Note: the PDK is modified. The flow below ran on IHP SG13G2 with a modified .lib file, in which the cells' delays, pin capacitances and power were randomly rescaled. The results are therefore not those of the original IHP SG13G2. The other PDK files (.lef, .gds, wire RC) are unchanged.

==> src/rtl/stream_packer_32to64_pkg.sv <==
// Shared constants, FSM encoding and byte-swap helper for the 32->64 stream packer.
package stream_packer_32to64_pkg;
   localparam int DEF_FIFO_DEPTH = 4;
   localparam int DEF_CNT_W      = 16;

   typedef enum logic [1:0] {
      ST_IDLE  = 2'd0,
      ST_LOW   = 2'd1,
      ST_HIGH  = 2'd2,
      ST_DRAIN = 2'd3
   } pk_state_t;

   // Output byte k takes packed byte 7-k (host little-endian -> core big-endian).
   function automatic logic [63:0] swap_bytes64(input logic [63:0] p);
      logic [63:0] r;
      r = '0;
      for (int k = 0; k < 8; k++) r[8*k +: 8] = p[8*(7-k) +: 8];
      return r;
   endfunction
endpackage

==> src/rtl/stream_packer_32to64_fifo.sv <==
// 64-bit FIFO whose head word is held in a register, so a word pushed into an
// empty FIFO is visible on the output in the very next cycle.
module stream_fifo64
   import stream_packer_32to64_pkg::*;
#(
   parameter int DEPTH = DEF_FIFO_DEPTH
) (
   input  logic        clk,
   input  logic        rst,
   input  logic        i_push,
   input  logic [63:0] i_data,
   input  logic        i_pop,
   output logic        o_full,
   output logic        o_empty,
   output logic [63:0] o_head,
   output logic        o_head_vld
);
   localparam int AW = $clog2(DEPTH);
   localparam int CW = AW + 1;

   logic [63:0]   r_mem [DEPTH];
   logic [AW-1:0] r_wr, r_rd;
   logic [CW-1:0] r_cnt;
   logic [63:0]   r_head;
   logic          r_head_vld;

   logic          w_push, w_pop;
   logic [AW-1:0] w_rd_nxt;
   logic [CW-1:0] w_cnt_pop, w_cnt_nxt;

   assign o_full     = (r_cnt == CW'(DEPTH));
   assign o_empty    = (r_cnt == '0);
   assign o_head     = r_head;
   assign o_head_vld = r_head_vld;

   assign w_push    = i_push && !o_full;
   assign w_pop     = i_pop && r_head_vld;
   assign w_rd_nxt  = r_rd + AW'(w_pop);
   assign w_cnt_pop = r_cnt - CW'(w_pop);
   assign w_cnt_nxt = w_cnt_pop + CW'(w_push);

   always_ff @(posedge clk) begin
      if (w_push) r_mem[r_wr] <= i_data;
   end

   // Head comes from storage if anything survives the pop, else from the incoming word.
   always_ff @(posedge clk or negedge rst) begin
      if (!rst) begin
         r_wr       <= '0;
         r_rd       <= '0;
         r_cnt      <= '0;
         r_head     <= '0;
         r_head_vld <= 1'b0;
      end else begin
         r_wr       <= r_wr + AW'(w_push);
         r_rd       <= w_rd_nxt;
         r_cnt      <= w_cnt_nxt;
         r_head_vld <= (w_cnt_nxt != '0);
         if (w_cnt_pop != '0) r_head <= r_mem[w_rd_nxt];
         else if (w_push)     r_head <= i_data;
         else                 r_head <= '0;
      end
   end
endmodule

==> src/rtl/stream_packer_32to64.sv <==
// Packs pairs of 32-bit host half-words into byte-swapped 64-bit words, framed
// by a word count, and buffers them in a small output FIFO.
module stream_packer_32to64
   import stream_packer_32to64_pkg::*;
#(
   parameter int FIFO_DEPTH = DEF_FIFO_DEPTH,
   parameter int CNT_W      = DEF_CNT_W
) (
   input  logic             clk,
   input  logic             rst,
   input  logic [CNT_W-1:0] len,
   input  logic             len_isReady,
   output logic             len_canReceive,
   input  logic [31:0]      in,
   input  logic             in_isReady,
   output logic             in_canReceive,
   output logic [63:0]      out,
   output logic             out_isReady,
   input  logic             out_canReceive,
   output logic             busy,
   output logic             done
);
   pk_state_t        r_state;
   logic [CNT_W-1:0] r_cnt;
   logic [31:0]      r_lo;
   logic             r_done;

   logic w_full, w_empty, w_len_acc, w_in_acc, w_push;

   assign len_canReceive = (r_state == ST_IDLE);
   assign in_canReceive  = ((r_state == ST_LOW) || (r_state == ST_HIGH)) && !w_full;
   assign busy           = (r_state != ST_IDLE);
   assign done           = r_done;

   assign w_len_acc = len_isReady && len_canReceive;
   assign w_in_acc  = in_isReady && in_canReceive;
   assign w_push    = w_in_acc && (r_state == ST_HIGH);

   always_ff @(posedge clk or negedge rst) begin
      if (!rst) begin
         r_state <= ST_IDLE;
         r_cnt   <= '0;
         r_lo    <= '0;
         r_done  <= 1'b0;
      end else begin
         r_done <= 1'b0;
         case (r_state)
            ST_IDLE: if (w_len_acc) begin
               if (len == '0) r_done <= 1'b1;
               else begin
                  r_cnt   <= len;
                  r_state <= ST_LOW;
               end
            end
            ST_LOW: if (w_in_acc) begin
               r_lo    <= in;
               r_state <= ST_HIGH;
            end
            ST_HIGH: if (w_in_acc) begin
               r_cnt   <= r_cnt - CNT_W'(1);
               r_state <= (r_cnt == CNT_W'(1)) ? ST_DRAIN : ST_LOW;
            end
            ST_DRAIN: if (w_empty) begin
               r_done  <= 1'b1;
               r_state <= ST_IDLE;
            end
            default: r_state <= ST_IDLE;
         endcase
      end
   end

   stream_fifo64 #(.DEPTH(FIFO_DEPTH)) u_fifo (
      .clk       (clk),
      .rst       (rst),
      .i_push    (w_push),
      .i_data    (swap_bytes64({in, r_lo})),
      .i_pop     (out_canReceive),
      .o_full    (w_full),
      .o_empty   (w_empty),
      .o_head    (out),
      .o_head_vld(out_isReady)
   );
endmodule

==> config.mk <==
export PLATFORM = ihp-sg13g2
export DESIGN_NAME = stream_packer_32to64
export DESIGN_NICKNAME = d
export VERILOG_FILES = /design/src/rtl/stream_packer_32to64_pkg.sv /design/src/rtl/stream_packer_32to64_fifo.sv /design/src/rtl/stream_packer_32to64.sv
export SDC_FILE = /design/constraint.sdc
export NUM_CORES = 1
export LEC_CHECK = 0
export BUFFER_PORTS_ARGS = -buffer_cell sg13g2_buf_2
export CAP_MARGIN = 20
export CORE_MARGIN = 20
export CORE_UTILIZATION = 50
export DETAILED_ROUTE_END_ITERATION = 10
export GPL_ROUTABILITY_DRIVEN = 0
export GPL_TIMING_DRIVEN = 0
export LIB_FILES = /design/modified/sg13g2_stdcell_typ_1p20V_25C.lib
export PLACE_DENSITY_LB_ADDON = 0.08
export SLEW_MARGIN = 20
export SYNTH_ARGS = -nofsm -noshare
export SYNTH_HDL_FRONTEND = slang
export SYNTH_HIERARCHICAL = 1
export SYNTH_SLANG_ARGS = --single-unit
==> constraint.sdc <==
create_clock -name clk -period 2 [get_ports clk]
set_input_delay 0.4 -clock clk [delete_from_list [all_inputs] [get_ports clk]]
set_output_delay 0.4 -clock clk [all_outputs]
set_load 0.02 [all_outputs]
==> ihp-sg13g2_excerpts/config.mk <==
# Excerpt of ihp-sg13g2/config.mk
# The design's config.mk overrides what is set with ?=.
export DONT_USE_CELLS += \
sg13g2_lgcp_1 \
sg13g2_sighold \
sg13g2_slgcp_1 \
sg13g2_dfrbp_2
export IO_PLACER_V ?= Metal2
export IO_PLACER_H ?= Metal3
export CORE_MARGIN ?= 17.5
export PLACE_DENSITY ?= 0.65
export MIN_ROUTING_LAYER    ?= Metal2
export MAX_ROUTING_LAYER    ?= Metal5
==> ihp-sg13g2_excerpts/tech.lef <==
# Excerpt of ihp-sg13g2/lef/sg13g2_tech.lef
LAYER Metal1
  TYPE ROUTING ;
  DIRECTION HORIZONTAL ;
  PITCH 0.42 ;
  WIDTH 0.16 ;
END Metal1
LAYER Metal2
  TYPE ROUTING ;
  DIRECTION VERTICAL ;
  PITCH 0.48 ;
  WIDTH 0.20 ;
END Metal2
LAYER Metal3
  TYPE ROUTING ;
  DIRECTION HORIZONTAL ;
  PITCH 0.42 ;
  WIDTH 0.20 ;
END Metal3
LAYER Metal4
  TYPE ROUTING ;
  DIRECTION VERTICAL ;
  PITCH 0.48 ;
  WIDTH 0.20 ;
END Metal4
LAYER Metal5
  TYPE ROUTING ;
  DIRECTION HORIZONTAL ;
  PITCH 0.42 ;
  WIDTH 0.20 ;
END Metal5
# Excerpt of ihp-sg13g2/lef/sg13g2_stdcell.lef
SITE CoreSite
  CLASS CORE ;
  SIZE 0.48 BY 3.78 ;
END CoreSite
==> ihp-sg13g2_excerpts/setRC.tcl <==
# Excerpt of ihp-sg13g2/setRC.tcl
# Resistance in kohm and capacitance in pF, per um of wire. Final timing uses extracted values instead.
set_layer_rc -layer Metal2 -resistance 2.53519E-03 -capacitance 1.69121E-04
set_layer_rc -layer Metal3 -resistance 1.54329E-03 -capacitance 1.82832E-04
set_layer_rc -layer Metal4 -resistance 6.31424E-04 -capacitance 1.66454E-04
set_layer_rc -layer Metal5 -resistance 6.84051E-04 -capacitance 8.57431E-05
set_wire_rc -signal -resistance 2.07259E-03 -capacitance 1.73072E-04
set_wire_rc -clock -resistance 2.48603E-03 -capacitance 1.44812E-04
==> ihp-sg13g2_excerpts/modified/cells.lib <==
/* modified .lib (not the original values) */
/* Excerpt of the modified library that the flow read. Cells: for some kinds of gate, the type with
   the most total area after synthesis of the first run. It also covers part of the worst setup path
   after layout of the first run. Delay tables are given for some arcs of that path, cut to the rows
   and columns near its slews and loads. Where several tables fit an arc's edges, the slowest sets
   its delay; tables that set no delay on this path are left out. The other tables are samples, cut
   to their first index points. Other cells, attributes and tables are omitted. */
/* /design/modified/sg13g2_stdcell_typ_1p20V_25C.lib (modified) */
library (sg13g2_stdcell_typ_1p20V_25C) {
  delay_model : table_lookup;
  capacitive_load_unit (1,pf);
  leakage_power_unit : "1pW";
  time_unit : "1ns";
  voltage_unit : "1V";
  nom_voltage : 1.2;
  power_lut_template (POWER_7x7ds1) {
    variable_1 : input_transition_time;
    variable_2 : total_output_net_capacitance;
  }
  lu_table_template (TIMING_DELAY_7x7ds1) {
    variable_1 : input_net_transition;
    variable_2 : total_output_net_capacitance;
  }
  power_lut_template (passive_POWER_7x1ds1) {
    variable_1 : input_transition_time;
  }
  cell (sg13g2_a21oi_1) {
    area : 9.072;
    cell_leakage_power : 246.126;
    pin (Y) {
      direction : "output";
      function : "!((A1*A2)+B1)";
      max_capacitance : 0.3;
      internal_power () {
        related_pin : "B1";
        rise_power (POWER_7x7ds1) {
          index_1 ("0.0186, 0.0966");
          index_2 ("0.001, 0.0234, 0.039");
          values ( \
            "0.00205045, 0.00245955, 0.00242181", \
            "0.0019961, 0.00223201, 0.00227592" \
          );
        }
      }
    }
    pin (A1) {
      direction : "input";
      capacitance : 0.00286322;
      rise_capacitance : 0.00283662;
      fall_capacitance : 0.00288982;
    }
    pin (A2) {
      direction : "input";
      capacitance : 0.00289702;
      rise_capacitance : 0.00294103;
      fall_capacitance : 0.002853;
    }
    pin (B1) {
      direction : "input";
      capacitance : 0.00273438;
      rise_capacitance : 0.00280136;
      fall_capacitance : 0.0026674;
    }
  }
  cell (sg13g2_a21oi_2) {
    area : 14.5152;
    pin (Y) {
      direction : "output";
      function : "!((A1*A2)+B1)";
      max_capacitance : 0.6;
      timing () {
        related_pin : "B1";
        timing_sense : negative_unate;
        timing_type : combinational;
        when : "(A1 * !A2)";
        cell_rise (TIMING_DELAY_7x7ds1) {
          index_1 ("0.0186, 0.0966, 0.174");
          index_2 ("0.001, 0.0468");
          values ( \
            "0.0414052, 0.182514", \
            "0.0680359, 0.218807", \
            "0.083604, 0.253725" \
          );
        }
      }
    }
    pin (A1) {
      direction : "input";
      capacitance : 0.00552239;
      rise_capacitance : 0.0054702;
      fall_capacitance : 0.00557456;
    }
    pin (A2) {
      direction : "input";
      capacitance : 0.00577627;
      rise_capacitance : 0.00586279;
      fall_capacitance : 0.00568974;
    }
    pin (B1) {
      direction : "input";
      capacitance : 0.0053581;
      rise_capacitance : 0.00549257;
      fall_capacitance : 0.00522363;
    }
  }
  cell (sg13g2_and2_1) {
    area : 9.072;
    cell_leakage_power : 191.278;
    pin (X) {
      direction : "output";
      function : "(A*B)";
      max_capacitance : 0.3;
    }
    pin (A) {
      direction : "input";
      capacitance : 0.00287309;
      rise_capacitance : 0.00287514;
      fall_capacitance : 0.00287104;
    }
    pin (B) {
      direction : "input";
      capacitance : 0.00286582;
      rise_capacitance : 0.00292613;
      fall_capacitance : 0.0028055;
    }
  }
  cell (sg13g2_and2_2) {
    area : 10.8864;
    pin (X) {
      direction : "output";
      function : "(A*B)";
      max_capacitance : 0.6;
      timing () {
        related_pin : "A";
        timing_sense : positive_unate;
        timing_type : combinational;
        cell_fall (TIMING_DELAY_7x7ds1) {
          index_1 ("0.0186, 0.0966");
          index_2 ("0.001, 0.0468");
          values ( \
            "0.0766922, 0.147176", \
            "0.118659, 0.190303" \
          );
        }
      }
    }
    pin (A) {
      direction : "input";
      capacitance : 0.00286866;
      rise_capacitance : 0.00287318;
      fall_capacitance : 0.00286413;
    }
    pin (B) {
      direction : "input";
      capacitance : 0.00288514;
      rise_capacitance : 0.00295089;
      fall_capacitance : 0.00281938;
    }
  }
  cell (sg13g2_buf_16) {
    area : 45.36;
    pin (X) {
      direction : "output";
      function : "A";
      max_capacitance : 4.8;
      timing () {
        related_pin : "A";
        timing_sense : positive_unate;
        timing_type : combinational;
        cell_rise (TIMING_DELAY_7x7ds1) {
          index_1 ("0.0186, 0.0966, 0.174");
          index_2 ("0.001, 0.3744, 0.624");
          values ( \
            "0.0794768, 0.184518, 0.247084", \
            "0.132926, 0.239662, 0.302096", \
            "0.167597, 0.277195, 0.339353" \
          );
        }
      }
    }
    pin (A) {
      direction : "input";
      capacitance : 0.0192664;
      rise_capacitance : 0.0195895;
      fall_capacitance : 0.0189433;
    }
  }
  cell (sg13g2_buf_2) {
    area : 9.072;
    cell_leakage_power : 279.579;
    pin (X) {
      direction : "output";
      function : "A";
      max_capacitance : 0.6;
    }
    pin (A) {
      direction : "input";
      capacitance : 0.00295976;
      rise_capacitance : 0.00300919;
      fall_capacitance : 0.00291034;
    }
  }
  cell (sg13g2_dfrbpq_1) {
    area : 48.9888;
    cell_leakage_power : 1347.76;
    pin (Q) {
      direction : "output";
      function : "IQ";
      max_capacitance : 0.3;
    }
    pin (CLK) {
      direction : "input";
      capacitance : 0.00307434;
      rise_capacitance : 0.00329598;
      fall_capacitance : 0.00281577;
      internal_power () {
        rise_power (passive_POWER_7x1ds1) {
          index_1 ("0.0186, 0.0966");
          values ( \
            "0.0107154, 0.0103407" \
          );
        }
      }
    }
    pin (D) {
      direction : "input";
      capacitance : 0.00157578;
      rise_capacitance : 0.00156458;
      fall_capacitance : 0.00158699;
    }
    pin (RESET_B) {
      direction : "input";
      capacitance : 0.00564619;
      rise_capacitance : 0.00565721;
      fall_capacitance : 0.005637;
    }
    ff (IQ,IQN) {
      clear : "RESET_B'";
      clocked_on : "CLK";
      next_state : "D";
    }
  }
  cell (sg13g2_dfrbpq_2) {
    area : 50.8032;
    pin (Q) {
      direction : "output";
      function : "IQ";
      max_capacitance : 0.6;
      timing () {
        related_pin : "CLK";
        timing_sense : non_unate;
        timing_type : rising_edge;
        cell_rise (TIMING_DELAY_7x7ds1) {
          index_1 ("0.0186, 0.0966");
          index_2 ("0.001, 0.0468, 0.078");
          values ( \
            "0.164129, 0.23446, 0.277148", \
            "0.200927, 0.271249, 0.313905" \
          );
        }
      }
    }
    pin (CLK) {
      direction : "input";
      capacitance : 0.00308476;
      rise_capacitance : 0.00330677;
      fall_capacitance : 0.00282574;
    }
    pin (D) {
      direction : "input";
      capacitance : 0.00157984;
      rise_capacitance : 0.0015688;
      fall_capacitance : 0.0015909;
    }
    pin (RESET_B) {
      direction : "input";
      capacitance : 0.0056951;
      rise_capacitance : 0.0057066;
      fall_capacitance : 0.00568552;
    }
    ff (IQ,IQN) {
      clear : "RESET_B'";
      clocked_on : "CLK";
      next_state : "D";
    }
  }
  cell (sg13g2_inv_1) {
    area : 5.4432;
    cell_leakage_power : 85.6844;
    pin (Y) {
      direction : "output";
      function : "!(A)";
      max_capacitance : 0.3;
    }
    pin (A) {
      direction : "input";
      capacitance : 0.00286745;
      rise_capacitance : 0.0029192;
      fall_capacitance : 0.00281571;
    }
  }
  cell (sg13g2_inv_8) {
    area : 18.144;
    pin (Y) {
      direction : "output";
      function : "!(A)";
      max_capacitance : 2.4;
      timing () {
        related_pin : "A";
        timing_sense : negative_unate;
        timing_type : combinational;
        cell_fall (TIMING_DELAY_7x7ds1) {
          index_1 ("0.0186, 0.0966");
          index_2 ("0.001, 0.1872");
          values ( \
            "0.0202401, 0.0918393", \
            "0.0394777, 0.149715" \
          );
        }
      }
    }
    pin (A) {
      direction : "input";
      capacitance : 0.0224507;
      rise_capacitance : 0.0228521;
      fall_capacitance : 0.0220493;
    }
  }
  cell (sg13g2_mux2_1) {
    area : 18.144;
    cell_leakage_power : 586.287;
    pin (X) {
      direction : "output";
      function : "(!S*A0)+(S*A1)";
      max_capacitance : 0.3;
      timing () {
        related_pin : "S";
        timing_sense : negative_unate;
        timing_type : combinational;
        when : "(A0 * !A1)";
        cell_fall (TIMING_DELAY_7x7ds1) {
          index_1 ("0.0186, 0.0966, 0.174");
          index_2 ("0.001, 0.0234");
          values ( \
            "0.220385, 0.325448", \
            "0.273467, 0.378415", \
            "0.307293, 0.412053" \
          );
        }
      }
      internal_power () {
        related_pin : "S";
        rise_power (POWER_7x7ds1) {
          index_1 ("0.0186, 0.0966");
          index_2 ("0.001, 0.0234, 0.039");
          values ( \
            "0.00744295, 0.00775504, 0.00777759", \
            "0.00736805, 0.00766432, 0.00771221" \
          );
        }
      }
    }
    pin (A0) {
      direction : "input";
      capacitance : 0.00236347;
      rise_capacitance : 0.00239956;
      fall_capacitance : 0.00232737;
    }
    pin (A1) {
      direction : "input";
      capacitance : 0.00245192;
      rise_capacitance : 0.00248787;
      fall_capacitance : 0.00241597;
    }
    pin (S) {
      direction : "input";
      capacitance : 0.00429276;
      rise_capacitance : 0.0043321;
      fall_capacitance : 0.00425343;
    }
  }
  cell (sg13g2_nand2_1) {
    area : 7.2576;
    cell_leakage_power : 218.551;
    pin (Y) {
      direction : "output";
      function : "!(A*B)";
      max_capacitance : 0.3;
    }
    pin (A) {
      direction : "input";
      capacitance : 0.00337654;
      rise_capacitance : 0.00342534;
      fall_capacitance : 0.00332774;
    }
    pin (B) {
      direction : "input";
      capacitance : 0.0034844;
      rise_capacitance : 0.00362236;
      fall_capacitance : 0.00334643;
    }
  }
  cell (sg13g2_nand2b_2) {
    area : 14.5152;
    pin (Y) {
      direction : "output";
      function : "!(!A_N*B)";
      max_capacitance : 0.6;
      timing () {
        related_pin : "A_N";
        timing_sense : positive_unate;
        timing_type : combinational;
        cell_fall (TIMING_DELAY_7x7ds1) {
          index_1 ("0.0186, 0.0966");
          index_2 ("0.001, 0.0468");
          values ( \
            "0.0976878, 0.21835", \
            "0.141969, 0.262892" \
          );
        }
      }
    }
    pin (A_N) {
      direction : "input";
      capacitance : 0.00257363;
      rise_capacitance : 0.00261155;
      fall_capacitance : 0.00253572;
    }
    pin (B) {
      direction : "input";
      capacitance : 0.00657032;
      rise_capacitance : 0.0066788;
      fall_capacitance : 0.00646184;
    }
  }
  cell (sg13g2_nor2_1) {
    area : 7.2576;
    cell_leakage_power : 106.971;
    pin (Y) {
      direction : "output";
      function : "!(A+B)";
      max_capacitance : 0.3;
    }
    pin (A) {
      direction : "input";
      capacitance : 0.0026758;
      rise_capacitance : 0.00265072;
      fall_capacitance : 0.00270088;
    }
    pin (B) {
      direction : "input";
      capacitance : 0.00256877;
      rise_capacitance : 0.00263364;
      fall_capacitance : 0.0025039;
    }
  }
  cell (sg13g2_nor2_2) {
    area : 10.8864;
    pin (Y) {
      direction : "output";
      function : "!(A+B)";
      max_capacitance : 0.3;
      timing () {
        related_pin : "A";
        timing_sense : negative_unate;
        timing_type : combinational;
        cell_rise (TIMING_DELAY_7x7ds1) {
          index_1 ("0.0186, 0.0966");
          index_2 ("0.001, 0.0234, 0.039");
          values ( \
            "0.0697284, 0.187979, 0.268261", \
            "0.111029, 0.242309, 0.324" \
          );
        }
      }
    }
    pin (A) {
      direction : "input";
      capacitance : 0.00510692;
      rise_capacitance : 0.00506669;
      fall_capacitance : 0.00514716;
    }
    pin (B) {
      direction : "input";
      capacitance : 0.0049318;
      rise_capacitance : 0.00506099;
      fall_capacitance : 0.00480261;
    }
  }
  cell (sg13g2_o21ai_1) {
    area : 9.072;
    cell_leakage_power : 269.743;
    pin (Y) {
      direction : "output";
      function : "!((A1+A2)*B1)";
      max_capacitance : 0.3;
      timing () {
        related_pin : "A1";
        timing_sense : negative_unate;
        timing_type : combinational;
        cell_rise (TIMING_DELAY_7x7ds1) {
          index_1 ("0.0186, 0.0966, 0.174");
          index_2 ("0.001, 0.0234");
          values ( \
            "0.103604, 0.346622", \
            "0.14779, 0.39685", \
            "0.17652, 0.439836" \
          );
        }
      }
    }
    pin (A1) {
      direction : "input";
      capacitance : 0.00276467;
      rise_capacitance : 0.00284063;
      fall_capacitance : 0.00268871;
    }
    pin (A2) {
      direction : "input";
      capacitance : 0.00273929;
      rise_capacitance : 0.00289258;
      fall_capacitance : 0.002586;
    }
    pin (B1) {
      direction : "input";
      capacitance : 0.0026319;
      rise_capacitance : 0.00270569;
      fall_capacitance : 0.0025581;
    }
  }
  cell (sg13g2_or4_1) {
    area : 14.5152;
    cell_leakage_power : 243.254;
    pin (X) {
      direction : "output";
      function : "(A+B+C+D)";
      max_capacitance : 0.3;
      timing () {
        related_pin : "A";
        timing_sense : positive_unate;
        timing_type : combinational;
        cell_rise (TIMING_DELAY_7x7ds1) {
          index_1 ("0.0186, 0.0966");
          index_2 ("0.001, 0.0234, 0.039");
          values ( \
            "0.0655235, 0.133075, 0.175935", \
            "0.107311, 0.174714, 0.217588" \
          );
        }
      }
    }
    pin (A) {
      direction : "input";
      capacitance : 0.00261373;
      rise_capacitance : 0.00262703;
      fall_capacitance : 0.00260043;
    }
    pin (B) {
      direction : "input";
      capacitance : 0.00252212;
      rise_capacitance : 0.00255757;
      fall_capacitance : 0.00248668;
    }
    pin (C) {
      direction : "input";
      capacitance : 0.00248903;
      rise_capacitance : 0.00254052;
      fall_capacitance : 0.00243755;
    }
    pin (D) {
      direction : "input";
      capacitance : 0.00240611;
      rise_capacitance : 0.00251144;
      fall_capacitance : 0.00230079;
    }
  }
  cell (sg13g2_tiehi) {
    area : 7.2576;
    cell_leakage_power : 95.8091;
    pin (L_HI) {
      direction : "output";
      function : "1";
    }
  }
  cell (sg13g2_xnor2_1) {
    area : 14.5152;
    cell_leakage_power : 292.15;
    pin (Y) {
      direction : "output";
      function : "!(A^B)";
      max_capacitance : 0.3;
      timing () {
        related_pin : "A";
        timing_sense : non_unate;
        timing_type : combinational;
        cell_rise (TIMING_DELAY_7x7ds1) {
          index_1 ("0.0186, 0.0966");
          index_2 ("0.001, 0.0234");
          values ( \
            "0.0652753, 0.223698", \
            "0.0983254, 0.2623" \
          );
        }
      }
    }
    pin (A) {
      direction : "input";
      capacitance : 0.00483474;
      rise_capacitance : 0.00486328;
      fall_capacitance : 0.0048062;
    }
    pin (B) {
      direction : "input";
      capacitance : 0.00437595;
      rise_capacitance : 0.00439426;
      fall_capacitance : 0.00435763;
    }
  }
}
The following results are with the modified .lib, not the original.
== Word-level counts from Yosys, hierarchy flattened ==
Memories as Yosys holds them, arrays and structs flattened.
Index checks and enable logic that the tools add are counted.
Storage, ports and cells
  register bits: 123
  bits in writable memories: 256
  logic and storage cells: 62
  memories kept: 1
  bits of input ports: 53
  output and inout port bits: 69
Operators by class
  reduce and logical (&&, ||, !) cells: 18
  equality and inequality tests: 10
  add/subtract/negate cells: 5
  multiplexer cells: 19
Memories
  u_fifo.r_mem: words 4, bits a word 64, read ports 1, clocked after Yosys merged registers in 0, wr ports 1, line stream_packer_32to64_fifo.sv:21  | logic [63:0] r_mem [DEPTH];
Operator list (count)
  64-bit 2-to-1 mux: 2
  16-bit 2-to-1 mux: 3
  16-bit case mux with 2 select lines: 1
  16-bit by 1-bit == test with 1-bit output, second input constant: 1
  16-bit zero test: 1
  16-bit by 1-bit subtractor with 16-bit output, second input constant: 1
  2-bit 2-to-1 mux: 6
  2-bit case mux with 4 select lines: 1
  1-bit logical AND: 6
  2-bit != test, second input constant: 3
  3-bit nonzero test: 2
  1-bit 2-to-1 mux: 5
  5-bit AND reduction: 1
  2-bit by 1-bit adder with 2-bit output: 2
  2-bit == test, second input constant: 2
  2-bit by 1-bit != test with 1-bit output, second input constant: 2
  4-bit AND reduction: 1
  2-bit nonzero test: 2
  3-bit by 1-bit adder with 3-bit output: 1
  3-bit == test, second input constant: 1
  3-bit zero test: 1
  3-bit by 1-bit subtractor with 3-bit output: 1
  2-bit by 1-bit == test with 1-bit output, second input constant: 1
  2-bit zero test: 1
  4 further kinds: 4

== Longest topological paths before layout ==
Gate-level depths: netlist of the first run.
  depth in word-level cells: 8
  gate-level depth with buffers: 14
  depth with buffers taken out: 9

== Cells and area by module ==
Netlist of the first run, hierarchy kept.
By module, submodules not included
  stream_fifo64: seq. area each 16068.3 µm², cells each 1613, area an instance 31733.8 µm², instances 1
  stream_packer_32to64: seq. area each 2498.4 µm², cells each 231, area an instance 4537.6 µm², instances 1

== Least setup slack after synthesis of the first run ==
OpenSTA, ideal clock, no wires.
  path kind: register to register
  start: register r_state[1]
  end: memory u_fifo.r_mem[1][32]
  arrival time: 2.037 ns
  cell stages (with the launch flop): 14
  period minus slack after synthesis: 2.163 ns
  path slack: -0.163 ns
  data required time: 1.874 ns
  path through: dfrbpq_1 > buf_4 > nand2b_1 > buf_1 > nor2_1 > buf_4 > inv_2 > a21oi_2 > buf_8 > nand2_2 > nor2_2 > buf_8 > buf_16 > mux2_1
On the way
  longest elaborated chain between the ends: 8
  elaborated cells on any way between the ends: 9
  classes of those cells: eq/ne (2); mux (2); reduce/logical (5)
RTL lines
  from (decl): line stream_packer_32to64.sv:23  | pk_state_t r_state;
  from (signal assigned): line stream_packer_32to64.sv:61  | r_state <= (r_cnt == CNT_W'(1)) ? ST_DRAIN : ST_LOW;
  2-bit by 1-bit == test with 1-bit output / 2-bit == test (equally long branches): line stream_packer_32to64.sv:31, stream_packer_32to64.sv:37
  1-bit logical OR: line stream_packer_32to64.sv:31  | assign in_canReceive = ((r_state == ST_LOW) || (r_state == ST_HIGH)) && !w_full;
  1-bit logical AND: line stream_packer_32to64.sv:31
  1-bit logical AND: line stream_packer_32to64.sv:36  | assign w_in_acc = in_isReady && in_canReceive;
  1-bit logical AND *: line stream_packer_32to64.sv:37  | assign w_push = w_in_acc && (r_state == ST_HIGH);
  via w_push: line stream_packer_32to64.sv:28  | logic w_full, w_empty, w_len_acc, w_in_acc, w_push;
  1-bit logical AND *: line stream_packer_32to64_fifo.sv:36  | assign w_push = i_push && !o_full;
  1-bit 2-to-1 mux *: line stream_packer_32to64_fifo.sv:43  | if (w_push) r_mem[r_wr] <= i_data;
  1-bit 2-to-1 mux (not written as such) *: line stream_packer_32to64_fifo.sv:43
  to (decl): line stream_packer_32to64_fifo.sv:21
Mark *: on every way through the listed nets, which the timed path passes. The rest lies on a longest branch.

== Worst setup path after layout of the first run ==
  start: register u_fifo.r_cnt[1]
  end: memory u_fifo.r_mem[1][44]
On the way
  longest elaborated chain between the ends: 8
RTL lines
  from (decl): line stream_packer_32to64_fifo.sv:23  | logic [CW-1:0] r_cnt;
  from (signal assigned): line stream_packer_32to64_fifo.sv:57  | r_cnt <= w_cnt_nxt;
  3-bit == test: line stream_packer_32to64_fifo.sv:31  | assign o_full = (r_cnt == CW'(DEPTH));
  via w_full: line stream_packer_32to64.sv:28
  1-bit zero test: line stream_packer_32to64.sv:31
  1-bit logical AND: line stream_packer_32to64.sv:31
  1-bit logical AND: line stream_packer_32to64.sv:36
  1-bit logical AND: line stream_packer_32to64.sv:37
  via w_push: line stream_packer_32to64.sv:28
  1-bit logical AND: line stream_packer_32to64_fifo.sv:36
  1-bit 2-to-1 mux: line stream_packer_32to64_fifo.sv:43
  1-bit 2-to-1 mux (not written as such): line stream_packer_32to64_fifo.sv:43
The timed path passes the listed nets, and every way through them passes these cells.

== The excerpt's cells in the synthesized netlist of the first run ==
Cells by type
  dfrbpq_1: count 379, total area 18566.8 µm²
  mux2_1: count 352, total area 6386.7 µm²
  a21oi_1: count 279, total area 2531.1 µm²
  nand2_1: count 142, total area 1030.6 µm²
  nor2_1: count 139, total area 1008.8 µm²
  buf_2: count 86, total area 780.2 µm²
  buf_16: count 13, total area 589.7 µm²
  o21ai_1: count 26, total area 235.9 µm²
  and2_1: count 12, total area 108.9 µm²
  xnor2_1: count 6, total area 87.1 µm²
  inv_1: count 9, total area 49.0 µm²
  a21oi_2: count 2, total area 29.0 µm²
  nor2_2: count 2, total area 21.8 µm²
  or4_1: count 1, total area 14.5 µm²
  tiehi: count 1, total area 7.3 µm²
  other types (21): count 395, total area 4824.3 µm²
  all cells: count 1844, total area 36271.4 µm²

== Worst setup path after layout of the first run, arc by arc ==
Extracted parasitics: loads include the wires, and delays are computed at the effective capacitance, not at the whole load.
Start of the path
  path kind: register to register
  launch clock arrival: 0.5427 ns
Arc by arc
  dfrbpq_2: arc CLK to Q, edges rise to rise, wire delay to the input 0.0000 ns, input transition 0.0406 ns, output load 0.0130 pF, arc delay 0.1929 ns, output arrival 0.7356 ns
  nor2_2: arc A to Y, edges rise to fall, wire delay to the input 0.0002 ns, input transition 0.0392 ns, output load 0.0078 pF, arc delay 0.0704 ns, output arrival 0.8062 ns
  and2_2: arc A to X, edges fall to fall, wire delay to the input 0.0000 ns, input transition 0.0466 ns, output load 0.0104 pF, arc delay 0.1062 ns, output arrival 0.9124 ns
  nand2b_2: arc A_N to Y, edges fall to fall, wire delay to the input 0.0002 ns, input transition 0.0349 ns, output load 0.0124 pF, arc delay 0.1369 ns, output arrival 1.0494 ns
  nor2_2: arc A to Y, edges fall to rise, wire delay to the input 0.0001 ns, input transition 0.0612 ns, output load 0.0102 pF, arc delay 0.1441 ns, output arrival 1.1936 ns
  buf_8: arc A to X, edges rise to rise, wire delay to the input 0.0000 ns, input transition 0.1167 ns, output load 0.0419 pF, arc delay 0.1651 ns, output arrival 1.3588 ns
  inv_8: arc A to Y, edges rise to fall, wire delay to the input 0.0006 ns, input transition 0.0525 ns, output load 0.0125 pF, arc delay 0.0340 ns, output arrival 1.3934 ns
  a21oi_2: arc B1 to Y, edges fall to rise, wire delay to the input 0.0000 ns, input transition 0.0212 ns, output load 0.0220 pF, arc delay 0.1068 ns, output arrival 1.5003 ns
  nand2_2: arc A to Y, edges rise to fall, wire delay to the input 0.0004 ns, input transition 0.1182 ns, output load 0.0112 pF, arc delay 0.0933 ns, output arrival 1.5940 ns
  nor2_2: arc A to Y, edges fall to rise, wire delay to the input 0.0001 ns, input transition 0.0690 ns, output load 0.0117 pF, arc delay 0.1570 ns, output arrival 1.7510 ns
  buf_8: arc A to X, edges rise to rise, wire delay to the input 0.0001 ns, input transition 0.1202 ns, output load 0.0438 pF, arc delay 0.1675 ns, output arrival 1.9187 ns
  buf_16: arc A to X, edges rise to rise, wire delay to the input 0.0014 ns, input transition 0.0539 ns, output load 0.1632 pF, arc delay 0.1478 ns, output arrival 2.0678 ns
  buf_16: arc A to X, edges rise to rise, wire delay to the input 0.0051 ns, input transition 0.0769 ns, output load 0.0450 pF, arc delay 0.1318 ns, output arrival 2.2047 ns
  buf_16: arc A to X, edges rise to rise, wire delay to the input 0.0008 ns, input transition 0.0386 ns, output load 0.0700 pF, arc delay 0.1123 ns, output arrival 2.3178 ns
  mux2_1: arc S to X, edges rise to fall, wire delay to the input 0.0004 ns, input transition 0.0440 ns, output load 0.0124 pF, arc delay 0.2910 ns, output arrival 2.6092 ns
At the end point
  arrival time: 2.6095 ns
  data required time: 2.4081 ns
  path slack: -0.2014 ns

The following results are with the modified .lib, not the original.
==> results of run 1 <==
[path summary, 6_finish.rpt]
kind                                                 from                       endpoint  slack (ns)  cells past startpoint
worst max register to register  u_fifo/r_cnt[1]$_DFF_PN0_  u_fifo/r_mem[1][44]$_DFFE_PP_       -0.20                     14
min in group asynchronous                             rst    u_fifo/o_head[54]$_DFF_PN0_        0.68                      2
worst min register to register      r_cnt[15]$_DFFE_PN0P_          r_cnt[15]$_DFFE_PN0P_        0.31                      1
max in group asynchronous                             rst           r_cnt[9]$_DFFE_PN0P_        0.51                      4
worst min-delay path                          len_isReady                 done$_DFF_PN0_        0.08                      3
worst max-delay path            u_fifo/r_cnt[1]$_DFF_PN0_  u_fifo/r_mem[1][44]$_DFFE_PP_       -0.20                     14
[final cells by class]
class | instances | share of cell area [%]
Clock buffer | 58 | 5.26
Multi-Input combinational cell | 1282 | 33.2
Tie cell | 256 | 4.02
Sequential cell | 379 | 40.2
Timing Repair Buffer | 363 | 11.3
Inverter | 10 | 0.145
Buffer | 162 | 5.92
[kinds of logic (layout without fill, tap and decap cells)]
group / after synthesis / count (layout) / share of synthesized area, %
buf+inv: 182 / 593 / 6.81
simple gates: 473 / 473 / 10.8
other cells: 1 / 256 / 0.0200
compound gates: 449 / 449 / 13.3
flops: 379 / 379 / 51.2
mux: 352 / 352 / 17.6
xor+xnor: 8 / 8 / 0.320
[worst register-to-register path, stage delays in order (launching register included)]
cell and delay [ns]:
dfrbpq_2 0.19, nor2_2 0.07, and2_2 0.11, nand2b_2 0.14
nor2_2 0.14, buf_8 0.17, inv_8 0.03, a21oi_2 0.11
nand2_2 0.09, nor2_2 0.16, buf_8 0.17, buf_16 0.15
buf_16 0.14, buf_16 0.11, mux2_1 0.29
[where the power goes]
group | internal (W) | switching [W]
registers | 0.0151 | 0.00184
clock network | 0.00363 | 0.00239
logic | 0.00610 | 0.00659
total | 0.0248 | 0.0108
[timing repair]
action / 4_1_cts / 5_1_grt
pin swaps: 8 / 14
endpoints found under the setup margin: 366 / 371
setup buffers: 41 / 26
resized for setup: 273 / 127
gates cloned: 0 / 0
[registers in the layout, summed over array words and instances (netlist names)]
signal and cells:
u_fifo/r_mem 256, u_fifo/o_head_vld 1, u_fifo/o_head 64, done 1, r_lo 32, r_cnt 16, u_fifo/r_rd 2, r_state 2
u_fifo/r_wr 2, u_fifo/r_cnt 3
[routing by layer]
metal	part of all wire, %	wire [um]
Metal5	0.20	191
Metal4	7.0	6670
Metal3	44	42000
Metal2	49	46200
[metrics by stage]
step                worst slack, ns  total power [W]  setup TNS [ns]
detailed placement            -1.85           0.0282         -460.80
floorplan                   -0.0976           0.0237           -8.73
global route                 -0.286           0.0372          -53.15
global placement              -1.16           0.0272         -224.83
finish                       -0.201           0.0356          -23.70
CTS                          -0.208           0.0349          -28.31
[cells in the final DEF (no fill, tap or decap), drive strengths merged]
cell,n
o21ai,26
mux2,352
xnor2,6
nor4,12
nand2b,6
xor2,2
buf,583
nand3b,3
tiehi,256
a21oi,281
or4,1
a22oi,6
nor3,71
a221oi,129
and2,12
inv,10
a21o,7
nand4,6
and3,1
dfrbpq,379
nor2,141
nand3,9
or2,1
nand2,143
nor2b,66
and4,1
==> results.py, run 1 <==
metrics = {
    "logic_synthesis": {
        "ys_seq_area_share_pct": 51.2,
        "synthTopCellsByCount": "dfrbpq_1 (379), mux2_1 (352), a21oi_1 (279)",
        "syn_area_per_cell_um2": 19.7,
        "yosysUniqueCellTypes": 36,
        "synth_area_leaders": "dfrbpq_1 (51%), mux2_1 (18%), a21oi_1 (7.0%)",
        "synthCells": 1844,
        "synth_most_common_cell": "dfrbpq_1",
        "synth_top_area_share_pct": 51.2,
        "synth_warnings": 4,
        "synth_area_leader_cell": "dfrbpq_1",
        "synth_ff_type": "dfrbpq_1",
        "ys_seq_elements": 379,
        "netlist_area_um2": 36300,
    },
    "finish": {
        "nets": 2564,
        "multi_input_area_um2": 15300,
        "fillCellCount": 3291,
        "final_cells": 2510,
        "regArea_um2": 18600,
        "drive_above_1_share_pct": 20.4,
        "fin_util_pct": 65.0,
        "insertedDiodeCount": 0,
        "area_delta_synth_final_pct": 27.5,
        "final_area_um2": 46200,
    },
    "critical_path": {
        "cp-end-kind": "flip-flop",
        "path_max_fanout": 8,
        "slowest_delay_ns": 0.29,
        "arrival_ns": 2.61,
        "cp_top_family": "buffers and inverters",
        "worstPathRequired_ns": 2.41,
        "worstSetupPathType": "flip-flop to flip-flop",
        "crit_chain": "nor2_2 -> and2_2 -> nand2b_2 -> nor2_2 -> buf_8 -> inv_8 -> a21oi_2 -> nand2_2 -> nor2_2 -> buf_8 -> buf_16 -> buf_16 -> buf_16 -> mux2_1",
        "cpMaxStageDelayCell": "mux2_1",
        "start_kind": "flip-flop",
        "worst-path-buf-inv": 6,
    },
    "detailed_routing": {
        "postRouteAntennaNets": 0,
        "detail_route.first_pass.iterations": 5,
        "wire_per_inst_um": 37.9,
        "drc": 0,
        "vias": 16909,
        "viasPerCell": 6.74,
        "wl_um": 95100,
        "initialDrtViolationCount": 1268,
    },
    "place": {
        "place_area_um2": 40600,
        "port_buffers": 121,
        "dp_hpwl_um": 71400,
        "place_inst": 2401,
    },
    "clock_tree": {
        "cts_buffers": 57,
        "path_clk_slew_ns": 0.04,
        "clockBufferDepth": 3,
        "cts-root-buf": "buf_8",
        "postCtsHoldBufs": 0,
        "cts.sinks": 379,
        "cts_tree": "done",
        "cts_htree_levels": 3,
        "clk_latency_ns": 0.55,
    },
    "global_routing": {
        "gr-max-usage-layer": "Metal2",
        "grt_usage_pct": 12.7,
        "first_global_vias": 17022,
        "metal4_usage_pct": 1.24,
        "antenna_found_initial": 1,
        "gr-usage-metal3_pct": 20.7,
        "grt_max_degree": 9,
        "grt-ovfl-total": 0,
        "metal2_usage_pct": 30.0,
        "grt_pass1_wl_um": 137000,
    },
    "floorplan": {
        "die_y_um": 309,
        "die_w_um": 309,
        "start_util_pct": 51.0,
        "ios": 122,
        "num_rows": 70,
        "core_area_um2": 71100,
        "fp.dieArea_um2": 95700,
        "taps": 0,
    },
    "sta": {
        "finalHoldViolations": 0,
        "setup_ws_ns": -0.201,
        "drv_fanout": 0,
        "rsz0062_at_grt": "true",
        "worst_slew_pin_slew_ns": 0.509,
        "fin_crit_sh_pct": 110,
        "fin_crit_ns": 2.20,
        "hold-worst-slack_ns": 0.0837,
        "max_freq_ghz": 0.454,
        "drv_slew": 0,
        "finClkSkew_ns": 0.0152,
        "slew-limit-headroom_pct": 79.7,
        "setup_viol": 245,
    },
    "pwr": {
        "leakage_nw": 3490,
        "ir_worst_vdd_v": 0.00963,
        "powerDensity_nw_per_um2": 770,
    },
    "status": {
        "status": "finished with violations",
        "violations": "negative setup slack",
    },
    "job": {
        "drv_cap": 0,
    },
    "hold_path": {
        "hold_class": "primary input to flip-flop",
    },
}
Note: power is estimated with default switching activity, not from simulation.
==> run 2: changes to the inputs <==
- SYNTH_HIERARCHICAL: 1 -> unset
The following results are with the modified .lib, not the original.
==> results.py, run 2 <==
metrics = {
    "status": {
        "status": "complete, no violations",
    },
    "detailed_routing": {
        "initialDrtViolationCount": 579,
        "viasPerCell": 5.98,
        "wl_um": 63200,
        "wire_per_inst_um": 32.4,
        "drc": 0,
        "postRouteAntennaNets": 0,
        "vias": 11658,
        "detail_route.first_pass.iterations": 5,
    },
    "logic_synthesis": {
        "synthCells": 1361,
        "synthTopCellsByCount": "dfrbpq_1 (379), o21ai_1 (254), nand2_1 (241)",
        "synth-simple-area-share_pct": 8.32,
        "synth_comb_area_leader": "multiplexers",
        "synth_ff_type": "dfrbpq_1",
        "synth_warnings": 1,
        "synth_area_leader_cell": "dfrbpq_1",
        "synth_top_area_share_pct": 61.5,
        "synth_area_leaders": "dfrbpq_1 (61%), mux4_1 (8.1%), mux2_1 (7.8%)",
        "syn_area_per_cell_um2": 22.2,
        "yosysUniqueCellTypes": 32,
        "synthXorXnorAreaFrac_pct": 0.337,
        "yosys-mux-area-fraction_pct": 15.9,
        "netlist_area_um2": 30200,
        "synth_most_common_cell": "dfrbpq_1",
        "ys_seq_elements": 379,
        "ys_seq_area_share_pct": 61.5,
        "synth-compound-area-share_pct": 8.78,
    },
    "sta": {
        "fin_crit_ns": 1.95,
        "worst_slew_pin_slew_ns": 0.488,
        "drv_fanout": 0,
        "rsz0062_at_grt": "true",
        "max_freq_ghz": 0.513,
        "slew-limit-headroom_pct": 80.6,
        "finalHoldViolations": 0,
        "drv_slew": 0,
        "setup_viol": 0,
        "setup_ws_ns": 0.0502,
        "finClkSkew_ns": 0.0147,
        "hold-worst-slack_ns": 0.114,
        "fin_crit_sh_pct": 97.5,
    },
    "critical_path": {
        "worstReg2RegStart": "u_fifo.o_head_vld$_DFF_PN0_",
        "cpMaxStageDelayCell": "mux4_1",
        "start_kind": "flip-flop",
        "path_max_fanout": 8,
        "reg2reg_slack_ns": 0.05,
        "worstSetupPathType": "flip-flop to flip-flop",
        "crit_cells": 11,
        "cp_top_family": "buffers and inverters",
        "worstPathRequired_ns": 2.38,
        "arrival_ns": 2.33,
        "endpoint": "u_fifo.o_head[27]$_DFF_PN0_",
        "cpMostUsedCell": "buf_16",
        "r2r_cells": 11,
        "cp-end-kind": "flip-flop",
        "slowest_delay_ns": 0.36,
        "worst-path-buf-inv": 6,
        "crit_start": "u_fifo.o_head_vld$_DFF_PN0_",
        "crit_chain": "and2_2 -> xnor2_1 -> buf_2 -> buf_8 -> buf_16 -> buf_16 -> buf_16 -> buf_8 -> mux4_1 -> nand2_1 -> o21ai_1",
        "reg2reg_to": "u_fifo.o_head[27]$_DFF_PN0_",
    },
    "clock_tree": {
        "cts_buffers": 57,
        "path_clk_slew_ns": 0.04,
        "cts-root-buf": "buf_8",
        "cts.sinks": 379,
        "clockBufferDepth": 3,
        "cts_tree": "done",
        "cts_htree_levels": 3,
        "clk_latency_ns": 0.52,
    },
    "global_routing": {
        "grt-ovfl-total": 0,
        "first_global_vias": 12182,
        "antenna_found_initial": 0,
        "grt_max_degree": 9,
        "grt_pass1_wl_um": 92600,
        "grt_usage_pct": 9.93,
    },
    "finish": {
        "area_delta_synth_final_pct": 29.3,
        "fin_util_pct": 65.8,
        "insertedDiodeCount": 0,
        "largest_register_ffs": 256,
        "nets": 2005,
        "fillCellCount": 2655,
        "final_common_cell": "dfrbpq_1",
        "drive_above_1_share_pct": 18.9,
        "final_cells": 1951,
        "layout_common_cells": "dfrbpq_1 (376), tiehi (256), o21ai_1 (254)",
        "largest-register": "u_fifo.r_mem",
    },
    "pwr": {
        "powerDensity_nw_per_um2": 789,
        "leakage_nw": 2890,
        "ir_worst_vdd_v": 0.0172,
        "power_w": 0.0308,
    },
    "place": {
        "place_inst": 1848,
        "port_buffers": 121,
        "post-place-ws_ns": -1.69,
        "dp_hpwl_um": 47100,
    },
    "floorplan": {
        "taps": 0,
        "num_rows": 64,
        "die_w_um": 286,
        "core_area_um2": 59300,
        "fp.dieArea_um2": 81700,
        "die_y_um": 286,
        "start_util_pct": 50.9,
        "ios": 122,
    },
    "job": {
        "drv_cap": 0,
    },
    "hold_path": {
        "hold_class": "primary input to flip-flop",
    },
}
-- run 2: cell count changes after synthesis, moves of 12 or more --
| cell | previous run | this run |
|---|---|---|
| nor2_1 | 139 | 13 |
| a21oi_1 | 279 | 19 |
| mux2_1 | 352 | 130 |
| mux4_1 | 0 | 64 |
| nor2b_1 | 65 | 1 |
| a221oi_1 | 129 | 0 |
| inv_1 | 9 | 77 |
| nand2_1 | 142 | 241 |
| buf_2 | 86 | 53 |
| buf_1 | 36 | 22 |
| o21ai_1 | 26 | 254 |
| nor3_1 | 71 | 6 |
| buf_16 | 13 | 0 |
| buf_8 | 27 | 15 |
-- run 2: power breakdown --
group / total, W / internal, W / switching (W)
registers: 0.0153 / 0.0143 / 0.00103
clock network: 0.00595 / 0.00363 / 0.00231
logic: 0.00953 / 0.00530 / 0.00423
total: 0.0308 / 0.0232 / 0.00757
-- run 2: what timing repair did --
action                     CTS  global route
setup buffers               19            37
pin swaps                   20            21
resized for setup          276            52
setup endpoints to repair  370           313
hold buffers                 0             0
-- run 2: cell families after synthesis --
group / count (synthesis)
flip-flops: 379
other: 1
AND/OR/NAND/NOR: 315
buffers and inverters: 177
multiplexers: 194
XOR/XNOR: 7
AO/OA/AOI/OAI: 288
-- run 2: tightest hold or removal path, stage by stage --
cell and delay, ns:
buf_2 0.09, nand3_1 0.05, nand2b_1 0.06
-- run 2: through the flow --
| step | cell area [um^2] | setup TNS, ns |
|---|---|---|
| after floorplan | 32000 | 0 |
| after global placement | 33100 | -187.30 |
| after detailed placement | 33900 | -307.81 |
| after CTS | 38200 | -0.0312 |
| after global routing | 39000 | -0.766 |
| final | 39000 | 0 |
-- run 2: worst min-delay path by stage --
stage	start	slack, ns	to	depth (start not counted)
finish	len[0]	0.11	r_cnt[0]$_DFFE_PN0P_	3
global route	len[0]	0.06	r_cnt[0]$_DFFE_PN0P_	3
CTS	len[0]	0.07	r_cnt[0]$_DFFE_PN0P_	3
detailed placement	u_fifo.r_mem[3][24]$_DFFE_PP_	0.30	u_fifo.r_mem[3][24]$_DFFE_PP_	2
global placement	u_fifo.r_mem[2][59]$_DFFE_PP_	0.30	u_fifo.r_mem[2][59]$_DFFE_PP_	2
floorplan	r_cnt[10]$_DFFE_PN0P_	0.28	r_cnt[10]$_DFFE_PN0P_	2
-- run 2: final cells by class --
type	count	area, um^2	share of cell area [%]
flip-flops and latches	379	18600	47.6
multi-input cells	804	10100	25.9
repair buffers	286	3880	9.93
clock buffers	58	2430	6.24
tie cells	256	1860	4.76
plain buffers	91	1770	4.54
inverters	77	419	1.07
-- run 2: routing by layer --
metal | routed length (um) | part of all wire, % | global-route usage (%)
Metal2 | 33600 | 53 | 23.9
Metal5 | 34 | 0.054 | 0
Metal3 | 28500 | 45 | 16.6
Metal4 | 1130 | 1.8 | 0
==> run 3: changes to the inputs <==
- REMOVE_ABC_BUFFERS: unset -> 1
The following results are with the modified .lib, not the original.
==> results.py, run 3 (synthesis results as in run 2) <==
metrics = {
    "pwr": {
        "pwr-share-comb_pct": 28.2,
        "p_sw_w": 0.00714,
        "switching_share_pct": 24.1,
        "leakage_nw": 3010,
        "pwr-share-clk_pct": 20.0,
        "p_int_w": 0.0225,
        "ir_worst_vdd_v": 0.0112,
        "power_frac_seq_pct": 51.7,
        "power_w": 0.0296,
        "powerDensity_nw_per_um2": 796,
    },
    "status": {
        "status": "complete, no violations",
    },
    "hold_path": {
        "hold_class": "primary input to flip-flop",
        "min_to": "r_cnt[0]$_DFFE_PN0P_",
        "min-delay-start": "len[0]",
        "whs_path_depth": 3,
    },
    "critical_path": {
        "arrival_ns": 2.30,
        "cpMaxStageDelayCell": "mux2_1",
        "path_max_fanout": 5,
        "cpMostUsedCell": "buf_8",
        "worstPathRequired_ns": 2.40,
        "reg2reg_slack_ns": 0.1,
        "cp-end-kind": "flip-flop",
        "crit_chain": "buf_8 -> nand2b_1 -> nor2_2 -> or2_1 -> nor3_2 -> buf_8 -> buf_1 -> buf_8 -> buf_1 -> mux2_1",
        "worstSetupPathType": "flip-flop to flip-flop",
        "cp_top_family": "buffers and inverters",
        "worstReg2RegStart": "u_fifo.r_cnt[1]$_DFF_PN0_",
        "worst-path-buf-inv": 5,
        "start_kind": "flip-flop",
        "slowest_delay_ns": 0.27,
        "r2r_cells": 10,
        "reg2reg_to": "u_fifo.r_mem[0][52]$_DFFE_PP_",
    },
    "place": {
        "dp_hpwl_um": 41100,
        "place_area_um2": 33100,
        "place_inst": 1787,
        "port_buffers": 121,
        "post-place-ws_ns": -1.68,
    },
    "global_routing": {
        "grt_pass1_wl_um": 85300,
        "grt_usage_pct": 8.96,
        "grt-ovfl-total": 0,
        "antenna_found_initial": 0,
        "first_global_vias": 11773,
        "grt_max_degree": 9,
    },
    "floorplan": {
        "ios": 122,
        "die_w_um": 286,
        "num_rows": 64,
        "core_area_um2": 59300,
        "taps": 0,
        "fp.dieArea_um2": 81700,
        "die_y_um": 286,
        "start_util_pct": 50.9,
    },
    "sta": {
        "finClkSkew_ns": 0.0123,
        "rsz0062_at_grt": "true",
        "drv_fanout": 0,
        "fin_crit_ns": 1.90,
        "setup_ws_ns": 0.0984,
        "max_freq_ghz": 0.526,
        "finalHoldViolations": 0,
        "worst_slew_pin_slew_ns": 0.457,
        "drv_slew": 0,
        "setup_viol": 0,
        "fin_crit_sh_pct": 95.1,
        "slew-limit-headroom_pct": 81.8,
    },
    "clock_tree": {
        "cts_buffers": 57,
        "postCtsHoldBufs": 0,
        "clockBufferDepth": 3,
        "cts.sinks": 379,
        "cts-root-buf": "buf_8",
        "path_clk_slew_ns": 0.04,
        "clk_latency_ns": 0.52,
        "cts_htree_levels": 3,
        "cts_tree": "done",
    },
    "finish": {
        "final_cells": 1872,
        "largest_register_ffs": 256,
        "layout_common_cells": "dfrbpq_1 (378), tiehi (256), o21ai_1 (254)",
        "final_common_cell": "dfrbpq_1",
        "fin_util_pct": 62.8,
        "final_area_um2": 37200,
        "insertedDiodeCount": 0,
        "area_delta_synth_final_pct": 23.3,
        "nets": 1926,
        "largest-register": "u_fifo.r_mem",
        "drive_above_1_share_pct": 16.6,
    },
    "detailed_routing": {
        "drc": 0,
        "postRouteAntennaNets": 0,
        "initialDrtViolationCount": 425,
        "detail_route.first_pass.iterations": 6,
        "wl_um": 56400,
        "dr_wl_metal4_um": 574,
        "wl_metal2_um": 29300,
        "viasPerCell": 5.92,
        "wl_metal3_um": 26500,
        "wire_per_inst_um": 30.1,
        "vias": 11076,
    },
    "job": {
        "drv_cap": 0,
    },
}
-- run 3: through the flow --
step,TNS [ns],hold slack (ns)
3_3_place_gp,-1912.68,0.298
3_5_place_dp,-232.32,0.304
6_report,0,0.123
4_1_cts,-0.0154,0.0829
5_1_grt,-0.124,0.0791
2_1_floorplan,-781.13,0.283
-- run 3: routing by layer --
layer	vias to the layer above	GRT usage, %	share of wire [%]
Metal5	-	0	0
Metal4	0	0	1.0
Metal3	117	15.6	47
Metal2	5097	20.7	52
Metal1	5862	-	-
-- run 3: layout make-up --
cell class | count | area, um^2
fillers | 2775 | 22100
flip-flops and latches | 379 | 18600
multi-input cells | 804 | 10100
repair buffers | 298 | 3880
clock buffers | 58 | 2430
tie cells | 256 | 1860
inverters | 77 | 419
-- run 3: worst max path at each step --
stage	start	to	slack, ns	depth (start not counted)
after floorplan	out_canReceive	u_fifo.o_head[0]$_DFF_PN0_	-3.97	5
after detailed placement	out_canReceive	u_fifo.o_head[0]$_DFF_PN0_	-1.68	9
after global placement	out_canReceive	u_fifo.o_head[45]$_DFF_PN0_	-7.01	6
after CTS	r_state[0]$_DFFE_PN0P_	u_fifo.o_head[3]$_DFF_PN0_	-0.005	9
after global routing	u_fifo.o_head_vld$_DFF_PN0_	u_fifo.o_head[45]$_DFF_PN0_	-0.02	8
final	u_fifo.r_cnt[1]$_DFF_PN0_	u_fifo.r_mem[0][52]$_DFFE_PP_	0.1	10
-- run 3: power groups by stage --
stage,combinational [W],clock (W),sequential [W]
4_1_cts,0.00807,0.00601,0.0153
5_1_grt,0.00913,0.00627,0.0156
3_3_place_gp,0.00643,0,0.0157
2_1_floorplan,0.00523,0,0.0154
6_report,0.00837,0.00594,0.0153
3_5_place_dp,0.00747,0,0.0155
-- run 3: timing repair --
action                     in CTS  in global routing
hold endpoints to repair        0                  0
setup buffers                  12                 18
cloned                          0                  0
resized for setup             177                 97
setup endpoints to repair     361                278
pin swaps                      13                 22
-- run 3: worst register-to-register path: stages (launching register included) --
cell and delay [ns]:
dfrbpq_1 0.21, buf_8 0.13, nand2b_1 0.11, nor2_2 0.12
or2_1 0.13, nor3_2 0.19, buf_8 0.21, buf_1 0.15
buf_8 0.14, buf_1 0.13, mux2_1 0.27
